## config.mk

```make
export PLATFORM = asap7
export DESIGN_NAME = div_unit
export DESIGN_NICKNAME = d
export VERILOG_FILES = /design/src/rtl/div_unit.sv
export SDC_FILE = /design/constraint.sdc
export NUM_CORES = 1
export LEC_CHECK = 0
export BUFFER_PORTS_ARGS = -buffer_cell BUFx2_ASAP7_75t_R
export CORE_ASPECT_RATIO = 0.9
export CORE_MARGIN = 1
export CORE_UTILIZATION = 54
export CORNER = BC
export CTS_BUF_LIST = BUFx4_ASAP7_75t_R BUFx8_ASAP7_75t_R
export DETAILED_ROUTE_END_ITERATION = 16
export PLACE_DENSITY_LB_ADDON = 0.15
export SLEW_MARGIN = 20
export SYNTH_ARGS = -nofsm -noshare
export SYNTH_HDL_FRONTEND = slang
export SYNTH_SLANG_ARGS = --single-unit
```

## constraint.sdc

```tcl
# times in ps, capacitances in fF
create_clock -name clk -period 1274 [get_ports clk]
set_input_delay 382.2 -clock clk [delete_from_list [all_inputs] [get_ports clk]]
set_output_delay 382.2 -clock clk [all_outputs]
set_load 5 [all_outputs]
```

## src/rtl/div_unit.sv

```systemverilog
// Multi-cycle radix-2 restoring divider for DIV/DIVU with a start/ready handshake.
// Produces {remainder, quotient}; operations can be cancelled with annul.
module div_unit #(
   parameter int WIDTH = 32
) (
   input  logic                 clk,
   input  logic                 rst,
   input  logic                 div_start,
   input  logic                 signed_div,
   input  logic [WIDTH-1:0]     opdata1,
   input  logic [WIDTH-1:0]     opdata2,
   input  logic                 annul,
   output logic [2*WIDTH-1:0]   result,
   output logic                 div_ready
);

   localparam int CNT_W = $clog2(WIDTH) + 1;

   typedef enum logic [1:0] {
      S_IDLE   = 2'd0,
      S_BYZERO = 2'd1,
      S_ON     = 2'd2,
      S_END    = 2'd3
   } state_t;

   state_t             state_reg;
   logic [CNT_W-1:0]   cnt_reg;
   logic [WIDTH-1:0]   rem_reg;
   logic [WIDTH-1:0]   quo_reg;
   logic [WIDTH-1:0]   divisor_reg;
   logic [WIDTH-1:0]   dividend_reg;
   logic               qneg_reg;
   logic               rneg_reg;

   logic [WIDTH-1:0]   op1_abs;
   logic [WIDTH-1:0]   op2_abs;
   logic [WIDTH:0]     rem_shift;
   logic [WIDTH:0]     diff;
   logic [WIDTH-1:0]   rem_final;
   logic [WIDTH-1:0]   quo_final;

   // Magnitudes of the operands; the most negative value maps onto itself,
   // which is exactly its unsigned magnitude.
   always_comb begin
      op1_abs = (signed_div && opdata1[WIDTH-1]) ? (~opdata1 + 1'b1) : opdata1;
      op2_abs = (signed_div && opdata2[WIDTH-1]) ? (~opdata2 + 1'b1) : opdata2;
   end

   // One restoring step: bring in the next dividend bit and try to subtract.
   always_comb begin
      rem_shift = {rem_reg, quo_reg[WIDTH-1]};
      diff      = rem_shift - {1'b0, divisor_reg};
      rem_final = rneg_reg ? (~rem_reg + 1'b1) : rem_reg;
      quo_final = qneg_reg ? (~quo_reg + 1'b1) : quo_reg;
   end

   always_ff @(posedge clk) begin
      if (rst) begin
         state_reg    <= S_IDLE;
         cnt_reg      <= '0;
         rem_reg      <= '0;
         quo_reg      <= '0;
         divisor_reg  <= '0;
         dividend_reg <= '0;
         qneg_reg     <= 1'b0;
         rneg_reg     <= 1'b0;
         result       <= '0;
         div_ready    <= 1'b0;
      end else begin
         div_ready <= 1'b0;
         case (state_reg)
            S_IDLE: begin
               if (div_start && !annul) begin
                  cnt_reg      <= '0;
                  rem_reg      <= '0;
                  quo_reg      <= op1_abs;
                  divisor_reg  <= op2_abs;
                  dividend_reg <= opdata1;
                  qneg_reg     <= signed_div & (opdata1[WIDTH-1] ^ opdata2[WIDTH-1]);
                  rneg_reg     <= signed_div & opdata1[WIDTH-1];
                  state_reg    <= (opdata2 == '0) ? S_BYZERO : S_ON;
               end
            end
            S_BYZERO: begin
               if (annul || !div_start) begin
                  state_reg <= S_IDLE;
               end else begin
                  result    <= {dividend_reg, {WIDTH{1'b1}}};
                  div_ready <= 1'b1;
                  state_reg <= S_END;
               end
            end
            S_ON: begin
               if (annul || !div_start) begin
                  state_reg <= S_IDLE;
               end else if (cnt_reg == CNT_W'(WIDTH)) begin
                  result    <= {rem_final, quo_final};
                  div_ready <= 1'b1;
                  state_reg <= S_END;
               end else begin
                  if (!diff[WIDTH]) begin
                     rem_reg <= diff[WIDTH-1:0];
                     quo_reg <= {quo_reg[WIDTH-2:0], 1'b1};
                  end else begin
                     rem_reg <= rem_shift[WIDTH-1:0];
                     quo_reg <= {quo_reg[WIDTH-2:0], 1'b0};
                  end
                  cnt_reg <= cnt_reg + 1'b1;
               end
            end
            S_END: begin
               // A start still asserted here belongs to the op just finished.
               state_reg <= S_IDLE;
            end
            default: state_reg <= S_IDLE;
         endcase
      end
   end

endmodule

```

Word level (Yosys, flattened, before mapping):

Index checks and enable logic that the tools add are counted.

* output and inout port bits: 65
* bits in registers: 203
* bits of input ports: 69
* word-level logic and storage cells: 79

* mux-type cells: 32
* equality and inequality tests: 10
* reductions and logical operators: 14
* $add $sub $neg: 6
* bitwise logic cells: 7

Operators by type and width (count)
* two-way mux 32 bit: 11
* two-way mux 64 bit: 3
* adder 32 x 1 -> 32 bit, second input constant: 4
* NOT 32 bit: 4
* case mux 32 bit (2 select lines): 2
* case mux 64 bit (2 select lines): 1
* subtractor 33 x 32 -> 33 bit: 1
* zero test 32 bit: 1
* two-way mux 6 bit: 3
* case mux 6 bit (2 select lines): 1
* two-way mux 2 bit: 5
* != test 2 bit, second input constant: 5
* case mux 2 bit (4 select lines): 1
* AND reduction 4 bit: 2
* adder 6 x 1 -> 6 bit, second input constant: 1
* == test 6 bit, second input constant: 1
* == test 2 bit, second input constant: 2
* two-way mux 1 bit: 4
* AND reduction 2 bit: 2
* nonzero test 2 bit: 2
* logical AND 1 bit: 3
* != test 3 bit, second input constant: 1
* bitwise AND 1 bit: 2
* == test 2 x 1 -> 1 bit, second input constant: 1
* other kinds (5): 6

Logic depth before layout (Yosys ltp):

Gate-level depths: netlist of run 1.

* depth in word-level cells: 6
* mapped depth: 15
* depth with buffers taken out: 13

Worst setup path after synthesis of run 1:

No wires, ideal clock.

* path kind: input -> register
* start: input opdata2[4]
* end: register divisor_reg[30]
* library setup time: 10.1 ps
* stages on the path: 10
* data arrival time: 677.7 ps
* setup slack: 586.2 ps
* cell sequence: OR5x1 OR5x1 OR4x1 OR3x1 OR4x1 OR3x1 OR3x1 NAND2x1 XNOR2x2 OA211x2

* longest elaborated chain between the ends: 3

Ends and longest elaborated chain
* start: declaration: line 11 `input logic [WIDTH-1:0] opdata2,`
* NOT 32 bit: line 46 `op2_abs = (signed_div && opdata2[WIDTH-1]) ? (~opdata2 + 1'b1) : opdata2;`
* adder 32 x 1 -> 32 bit: line 46
* two-way mux 32 bit: line 46
* end signal: assignment: line 77 `divisor_reg <= op2_abs;`
* end: declaration: line 30 `logic [WIDTH-1:0] divisor_reg;`

No other way between the ends.
A chain may end at the register's enable or synchronous reset.

Worst setup path in the final report of run 1:

* start: input opdata2[3]
* end: register state_reg[0]

* longest elaborated chain between the ends: 4

Ends and longest elaborated chain
* zero test 32 bit: line 81 `state_reg <= (opdata2 == '0) ? S_BYZERO : S_ON;`
* two-way mux 2 bit: line 81
* two-way mux 2 bit: line 73 `if (div_start && !annul) begin`
* case mux 2 bit (4 select lines): line 71 `case (state_reg)`
* end signal: assignment: line 81
* end: declaration: line 26 `state_t state_reg;`

No other way between the ends. The select of a mux whose other input is x is not followed.

==> results_dict.tcl, run 1 <==
set metrics [dict create \
    outcome "complete, no violations" \
    yosys_warnings 1 \
    regMostFlops "result" \
    reg2reg_from "state_reg[1]" \
    clk_latency_ps 73 \
    largest_reg_flops 64 \
    drive_above_1_share_pct 44.2 \
    synth_nets 1723 \
    first_iter_violations 316 \
    postCtsHoldBufs 0 \
    io_buffers 133 \
    antenna_cells 0 \
    crit_top_cell "OR5x1" \
    die-area_um2 467 \
    finalHoldViolCount 0 \
    cp_data_required_time_ps 1336 \
    min_from "result[49]" \
    fin_util_pct 58.1 \
    crit_family "simple AND/OR/NAND/NOR gates" \
    fmax_ghz 1.53 \
    grt_max_degree 126 \
    synth-compound-area-share_pct 27.5 \
    crit_path_start_kind "input pin" \
    report.final.slew_viol_count 0 \
    post-cts-setup-buffer-count 0 \
    nFillCells 2153 \
    synthAdderAreaFrac_pct 1.17 \
    core_area_um2 379 \
    clock_sinks 203 \
    cp-end-kind "flop" \
    ioPinCount 134 \
    startpoint "opdata2[3]" \
    async_flop_share_pct 0 \
    synth-simple-area-share_pct 19.9 \
    cts_resized 0 \
    crit_path_max_fanout 6 \
    worst_pin_slew_ps 228 \
    yosysSeqAreaShare_pct 28.5 \
    power_density_mw_per_mm2 2730 \
    final.setup_skew_ps 5.66 \
    crit_slowest_cell "OR5x1" \
    synth_area_um2 207 \
    period_needed_ps 653 \
    gp_congestion 0.579 \
    cts_made_buffers 25 \
    synth-main-ff-cell "DFFHQNx1" \
    finalCritPeriodShare_pct 51.3 \
    ant_nets 0 \
    die_x_um 22.7 \
    synthCells 1653 \
    synth_comb_area_leader "compound AO/OA/AOI/OAI gates" \
    power.total_mw 0.602 \
    clockBufferDepth 3 \
    path_buf_inv 2 \
    critPathKind "input pin to flop" \
    start_util_pct 54.8 \
    setup_tns_ps 0 \
    path_cells "BUFx2, OR5x1, OR5x1, OR4x1, OR3x1, OR4x1, OR3x1, OR5x1, AND3x1, INVx1, AND3x1" \
    grt_pass1_vias 13900 \
    viasPerCell 8.24 \
    relSlewSlack_pct 28.7 \
    cts_tree "built" \
    clock-root-buffer "BUFx4" \
    synth_seq_cells 203 \
    synth_xor_area_share_pct 15.2 \
    finalSetupViolations 0 \
    clk_pin_slew_ps 13 \
    holdWs_ps 40.6 \
    wl_mm 4.58 \
    grtUsageTotal_pct 11.5 \
    maxCapViolCount 0 \
    rsz0062_at_grt "false" \
    ys_types 35 \
    hp-class "flop to flop" \
    cts_max_level 1 \
    grt_overflow 0 \
    max_stage_delay_ps 51 \
    cp.arrival_ps 715 \
    drtPass1Iterations 4 \
    grt_pass1_wl_mm 7.08 \
    ir_drop_mv 1.20 \
    row_count 68 \
    power_leakage_nw 159 \
    wl_per_cell_um 2.47 \
    hpwl_mm 3.27 \
    drc_errors 0 \
    vias 15300 \
    syn_to_final_growth_pct 6.16 \
    avgSynthCellArea_um2 0.125 \
    die_h_um 20.6 \
    layout.nets 1771 \
]
[layout by cell type, fill, tap and decap left out, types with 4 or more instances in the layout]
master,synthesis,final
AND2x2,78,78
AND3x1,56,56
AND4x1,16,16
AND5x1,11,11
AO21x1,97,97
AO221x1,35,35
AO22x1,8,8
AO32x1,28,28
AOI211x1,30,30
AOI21x1,19,19
AOI22x1,4,4
BUFx2,121,133
BUFx3,0,4
BUFx4,0,10
BUFx8,0,29
DFFHQNx1,203,203
INVx1,162,161
INVx2,0,7
MAJx2,17,17
NAND2x1,123,123
NOR2x1,45,45
OA211x2,136,136
OA21x2,101,101
OAI21x1,24,24
OR2x2,33,33
OR3x1,70,69
OR4x1,17,17
OR5x1,7,7
XNOR2x2,164,164
XOR2x2,33,33
[where the power goes]
part	leakage [nW]	internal, mW	switching [mW]	total [mW]
clock	5.37	0.122	0.0909	0.213
sequential	33.2	0.252	0.0143	0.266
combinational	121	0.0689	0.0534	0.122
[final cells by class]
type / count / area (um2) / share of cell area [%]
multi-input combinational: 1167 / 132 / 60.1
sequential: 203 / 59.2 / 26.9
timing repair buffer: 142 / 11.1 / 5.05
inverter: 162 / 7.10 / 3.22
clock buffer: 39 / 6.09 / 2.77
tap: 136 / 3.97 / 1.80
clock inverter: 6 / 0.350 / 0.159
[kinds of logic (layout without fill, tap and decap cells)]
kind of cell    Yosys count  in the layout
compound gates          494            494
simple gates            458            458
buf+inv                 283            349
flops                   203            203
xor+xnor                197            197
fa+ha+maj                18             18
[synthesized netlist by cell type (4+ instances only)]
master,n,area (um2)
DFFHQNx1,203,59.2
XNOR2x2,164,26.3
INVx1,162,7.09
OA211x2,136,15.9
NAND2x1,123,10.8
BUFx2,121,8.82
OA21x2,101,10.3
AO21x1,97,8.49
AND2x2,78,6.82
OR3x1,70,6.12
AND3x1,56,4.90
NOR2x1,45,3.94
AO221x1,35,5.10
OR2x2,33,2.89
XOR2x2,33,5.29
AOI211x1,30,5.25
AO32x1,28,3.27
OAI21x1,24,2.80
AOI21x1,19,2.22
MAJx2,17,2.23
OR4x1,17,1.74
AND4x1,16,1.63
AND5x1,11,1.28
AO22x1,8,1.05
OR5x1,7,0.816
AOI22x1,4,0.583
[routing by layer]
metal / GRT usage [%] / routed length (um) / share of wire [%] / vias to the layer above
M7: 0 / 0 / 0 / -
M6: 0 / 0 / 0 / 0
M5: 2.48 / 157 / 3.4 / 0
M4: 2.64 / 451 / 9.8 / 123
M3: 21.9 / 2130 / 47 / 854
M2: 28.8 / 1840 / 40 / 8430
M1: - / - / - / 5869
[worst register-to-register path, stage delays in order (launching register included)]
cell and delay, ps:
DFFHQNx1 79, INVx1 63, AND2x2 101, AO21x1 52
NAND2x1 55, BUFx3 51, AND2x2 42, AO21x1 11
AND2x2 14
[path summary, 6_finish.rpt]
path / endpoint / slack [ps] / cells after the start
setup / recovery: state_reg[0] / 621 / 11
hold / removal: result[49] / 41 / 1
setup reg to reg: result[58] / 798 / 8
hold reg to reg: result[49] / 41 / 1
[per-stage QoR]
| stage | setup slack [ps] | instance area (um2) | cells |
|---|---|---|---|
| floorplan | 586 | 207 | 1653 |
| global placement | 550 | 213 | 1805 |
| detailed placement | 548 | 213 | 1807 |
| CTS | 629 | 219 | 1852 |
| global route | 622 | 220 | 1855 |
| finish | 621 | 220 | 1855 |
No activity file was read; power rests on OpenSTA's default activity.
==> run 2: changes to the inputs <==
- clock period: 1274 -> 590 ps (I/O delays scaled with it)
==> run 2 against run 1 <==
  * Cell area about the same
  * Non-clock buffer count up 4
  * First-iteration DRC count up 35%
  * Utilization about the same
  * Sequential cell count unchanged
  * Routed wire length up 0.59%
  * Die area unchanged
  * Global-route usage up 0.12 points
  * Worst hold slack better by 0.33 ps
==> results_dict.tcl, run 2 (same netlist as run 1, synthesis figures left out) <==
set metrics [dict create \
    maxCapViolCount 0 \
    drc_errors 0 \
    cp.arrival_ps 510 \
    max_stage_delay_ps 50 \
    cts_resized 0 \
    reg2reg_from "state_reg[1]" \
    clock-root-buffer "BUFx4" \
    grtUsageTotal_pct 11.6 \
    clk_latency_ps 76 \
    cts_made_buffers 25 \
    rrSetupSlack_ps 183 \
    start_util_pct 54.8 \
    hold_path_depth 1 \
    grt_overflow 0 \
    gp_congestion 0.584 \
    fmax_ghz 2.24 \
    path_cells "BUFx2, OR5x1, OR5x1, OR4x1, OR3x1, OR4x1, OR3x1, OR5x1, AND3x1, INVx1, AND3x1" \
    whs_endpoint "result[36]" \
    crit_slowest_cell "OR5x1" \
    hpwl_mm 3.31 \
    die_h_um 20.6 \
    r2r_cells 8 \
    post-cts-setup-buffer-count 0 \
    placed_cell_area_um2 214 \
    m4WireLength_um 437 \
    cts_tree "built" \
    die_x_um 22.7 \
    final.setup_skew_ps 7.11 \
    core_area_um2 379 \
    clk_pin_slew_ps 13 \
    row_count 68 \
    power_leakage_nw 159 \
    grt_max_degree 66 \
    min_from "result[36]" \
    layout_common_cells "DFFHQNx1 (203), XNOR2x2 (164), INVx1 (161)" \
    wl_mm 4.61 \
    largest_reg_flops 64 \
    hp-class "flop to flop" \
    drtPass1Iterations 4 \
    critPathKind "input pin to flop" \
    finalSetupViolations 0 \
    die-area_um2 467 \
    startpoint "opdata2[3]" \
    power_density_mw_per_mm2 5900 \
    route.m3.wl_mm 2.13 \
    holdWs_ps 40.9 \
    setup_slack_ps 143 \
    grt_pass1_wl_mm 7.14 \
    finalCritPeriodShare_pct 75.8 \
    syn_to_final_growth_pct 6.09 \
    ir_drop_mv 2.81 \
    final_area_um2 220 \
    outcome "complete, no violations" \
    report.final.slew_viol_count 0 \
    drive_above_1_share_pct 44.3 \
    power.total_mw 1.30 \
    regMostFlops "result" \
    finalHoldViolCount 0 \
    place_ws_ps 68.8 \
    dp.cells 1814 \
    first_iter_violations 426 \
    crit_top_cell "OR5x1" \
    vias 15300 \
    io_buffers 133 \
    final_common_cell "DFFHQNx1" \
    grt_pass1_vias 13800 \
    cp-end-kind "flop" \
    regToRegEndpoint "result[56]" \
    crit_path_max_fanout 6 \
    fin_util_pct 58.1 \
    ant_nets 0 \
    antenna_cells 0 \
    cts_max_level 1 \
    crit_path_start_kind "input pin" \
    rsz0062_at_grt "false" \
    postCtsHoldBufs 0 \
    stdcell_count 1859 \
    path_buf_inv 2 \
    relSlewSlack_pct 35.6 \
    ioPinCount 134 \
    routedLengthm2_mm 1.88 \
    clockBufferDepth 3 \
    period_needed_ps 447 \
    wl_per_cell_um 2.48 \
    layout.nets 1775 \
    clock_sinks 203 \
    worst_pin_slew_ps 206 \
    setup_tns_ps 0 \
    viasPerCell 8.24 \
    crit_family "simple AND/OR/NAND/NOR gates" \
    nFillCells 2106 \
    cp_data_required_time_ps 653 \
]
==> run 2: cell types whose count changed in the layout (fill, tap and decap cells not counted) <==
cell / delta
BUFx16f: -2
INVx3: +2
BUFx3: +6
BUFx4: -1
INVx2: -1
==> run 2: area by class of cell <==
type | count | area, um2 | area share [%]
timing repair buffer | 146 | 11.0 | 5.00
clock buffer | 38 | 5.99 | 2.72
sequential | 203 | 59.2 | 26.9
clock inverter | 7 | 0.437 | 0.199
multi-input combinational | 1167 | 132 | 60.1
tap | 136 | 3.97 | 1.80
inverter | 162 | 7.10 | 3.23
==> run 2: power by group <==
part / leakage, nW / switching, mW / internal [mW] / total [mW]
registers: 33.2 / 0.0308 / 0.544 / 0.574
clock network: 5.36 / 0.199 / 0.261 / 0.460
logic: 120 / 0.115 / 0.147 / 0.262
==> run 2: worst max path at each step <==
stage / end / slack, ps / cells past startpoint
6_report: state_reg[0] / 143 / 11
5_1_grt: state_reg[0] / 142 / 11
4_1_cts: state_reg[0] / 149 / 11
3_5_place_dp: state_reg[0] / 69 / 11
3_3_place_gp: state_reg[0] / 71 / 11
2_1_floorplan: divisor_reg[30] / 107 / 10
==> run 2: layer usage <==
layer,share of wire (%),global-route usage (%)
M3,46,21.9
M4,9.5,2.77
M7,0,0
M5,3.5,2.58
M2,41,29.3
M6,0,0
==> run 3: changes to the inputs <==
- ABC_AREA: not set -> 1
- clock period: 590 -> 460 ps (I/O delays scaled with it)
==> run 3 against run 2 <==
  * Cell area increased by 15%
  * Synthesized area increased by 16%
  * Total power increased by 38%
  * Sequential power increased by 26%
  * Critical endpoint is now rem_reg[2]
  * Via count increased by 16%
  * Critical path depth increased by 2
  * Critical path type is now flop to flop
  * Die area increased by 14%
==> results_dict.tcl, run 3 <==
set metrics [dict create \
    die_x_um 24.2 \
    regMostFlops "result" \
    grt_max_degree 75 \
    nFillCells 2489 \
    netlist_top_cells_count "NAND2x1 (322), INVx1 (321), AOI21x1 (248)" \
    synth-compound-area-share_pct 29.9 \
    layout_common_cells "NAND2x1 (321), INVx1 (320), AOI21x1 (248)" \
    crit_path_start_kind "flop" \
    drive_above_1_share_pct 22.9 \
    clockBufferDepth 3 \
    first_iter_violations 257 \
    hpwl_mm 4.33 \
    grt_overflow 0 \
    cts_max_level 1 \
    synth_area_leaders "DFFHQNx1 (25%), AOI21x1 (12%), NAND2x1 (12%)" \
    vias 17700 \
    largest_reg_flops 64 \
    p_switching_mw 0.571 \
    finalSetupViolations 0 \
    clock_sinks 203 \
    start_util_pct 54.9 \
    synth-simple-area-share_pct 26.2 \
    synth_area_um2 240 \
    io_buffers 133 \
    synthAdderAreaFrac_pct 0.140 \
    grt_pass1_vias 16000 \
    p_seq_share_pct 40.5 \
    relSlewSlack_pct 18.9 \
    setup_tns_ps 0 \
    critPathKind "flop to flop" \
    holdWs_ps 43.0 \
    fmax_ghz 2.84 \
    antenna_cells 0 \
    synth_area_leader_cell "DFFHQNx1" \
    synthDominantCellAreaShare_pct 24.6 \
    cp-end-kind "flop" \
    viasPerCell 7.54 \
    postCtsHoldBufs 0 \
    synthCells 2121 \
    post-cts-setup-buffer-count 0 \
    cp_data_required_time_ps 519 \
    clk_pin_slew_ps 12 \
    place_ws_ps 67.1 \
    clock-root-buffer "BUFx8" \
    wl_mm 5.52 \
    finalCritPeriodShare_pct 76.6 \
    synth_nets 2191 \
    avgSynthCellArea_um2 0.113 \
    cts_made_buffers 25 \
    die_h_um 22.0 \
    synth_most_common_cell "NAND2x1" \
    synth-main-ff-cell "DFFHQNx1" \
    power_density_mw_per_mm2 7080 \
    switching_share_pct 31.8 \
    final.setup_skew_ps 5.94 \
    worst_pin_slew_ps 260 \
    yosysSeqAreaShare_pct 24.6 \
    power_leakage_nw 172 \
    ir_drop_mv 2.63 \
    maxCapViolCount 0 \
    wl_per_cell_um 2.35 \
    combPwrFrac_pct 26.1 \
    synth_xor_area_share_pct 9.39 \
    placed_cell_area_um2 247 \
    row_count 73 \
    drtPass1Iterations 4 \
    power_frac_clock_pct 33.4 \
    core_area_um2 437 \
    synth_comb_area_leader "compound AO/OA/AOI/OAI gates" \
    ys_types 39 \
    syn_to_final_growth_pct 5.55 \
    ant_nets 0 \
    fin_util_pct 58.0 \
    final_common_cell "NAND2x1" \
    setup_slack_ps 108 \
    final_area_um2 254 \
    rsz0062_at_grt "false" \
    ioPinCount 134 \
    cts_resized 0 \
    outcome "complete, no violations" \
    cts_tree "built" \
    p_int_mw 1.22 \
    async_flop_share_pct 0 \
    clk_latency_ps 65 \
    report.final.slew_viol_count 0 \
    drc_errors 0 \
    hold_path_depth 1 \
    cp.arrival_ps 411 \
    crit_path_max_fanout 33 \
    grt_pass1_wl_mm 8.45 \
    finalHoldViolCount 0 \
    yosys_warnings 1 \
    period_needed_ps 352 \
    die-area_um2 533 \
    synth_seq_cells 203 \
    r2r_cells 13 \
    hp-class "flop to flop" \
    gp_congestion 0.620 \
    layout.nets 2255 \
    grtUsageTotal_pct 12.3 \
]
## run 3: cell count changes after synthesis, moves of 90 or more
cell / previous run / this run
NOR2x1: 45 / 146
INVx1: 162 / 321
NAND2x1: 123 / 322
XNOR2x2: 164 / 31
AOI21x1: 19 / 248
OA211x2: 136 / 4
AO21x1: 97 / 188
OAI21x1: 24 / 114
## run 3: power groups by stage
stage / clock network, mW / registers (mW) / logic [mW]
6_report: 0.600 / 0.726 / 0.469
2_1_floorplan: 0 / 0.739 / 0.407
3_5_place_dp: 0 / 0.746 / 0.466
3_3_place_gp: 0 / 0.746 / 0.463
5_1_grt: 0.625 / 0.727 / 0.488
4_1_cts: 0.602 / 0.726 / 0.467
## run 3: layer usage
layer | part of all wire (%) | vias to the layer above | wire length [um] | global-route usage, %
M2 | 43 | 9711 | 2360 | 32.0
M6 | 0 | 0 | 0 | 0
M4 | 9.0 | 123 | 496 | 2.47
M1 | - | 6921 | - | -
M7 | 0 | - | 0 | 0
M5 | 2.4 | 0 | 135 | 1.99
M3 | 46 | 963 | 2540 | 23.6
## run 3: cell families (layout without fill, tap and decap cells)
family	after synthesis	after routing
AOI/OAI and AO/OA	664	664
DFF	203	203
adders and majority gates	2	2
and+or+nand+nor	674	674
xor gates and xnor gates	140	140
buffers and inverters	438	521
## run 3: final timing paths
check | start | end | slack [ps]
worst min register to register | result[5] | result[5] | 43
worst max register to register | rem_reg[0] | rem_reg[2] | 108
worst max-delay path | rem_reg[0] | rem_reg[2] | 108
worst min-delay path | result[5] | result[5] | 43
## run 3: cell type report
class	count	area (um2)	share of cell area, %
multi-input cells	1480	158	62.2
flip-flops and latches	203	59.2	23.3
inverters	326	14.3	5.66
repair buffers	149	11.5	4.53
clock buffers	36	5.86	2.31
well taps	146	4.26	1.68
clock inverters	10	0.714	0.282
## run 3: stage by stage
step	power [mW]	instances
3_3_place_gp	1.21	2304
5_1_grt	1.84	2350
6_report	1.80	2350
4_1_cts	1.80	2350
3_5_place_dp	1.21	2304
2_1_floorplan	1.15	2121
## run 3: critical path: stages (launching register included)
cell      delay [ps]
DFFHQNx1          61
INVx1             28
FAx1              36
INVx1             14
OAI21x1           11
AOI21x1           13
NAND2x1           12
AOI21x1           13
OAI21x1           18
NAND3x1           13
NAND2x2           63
OAI21x1           22
NAND2x1           16
AOI21x1            8
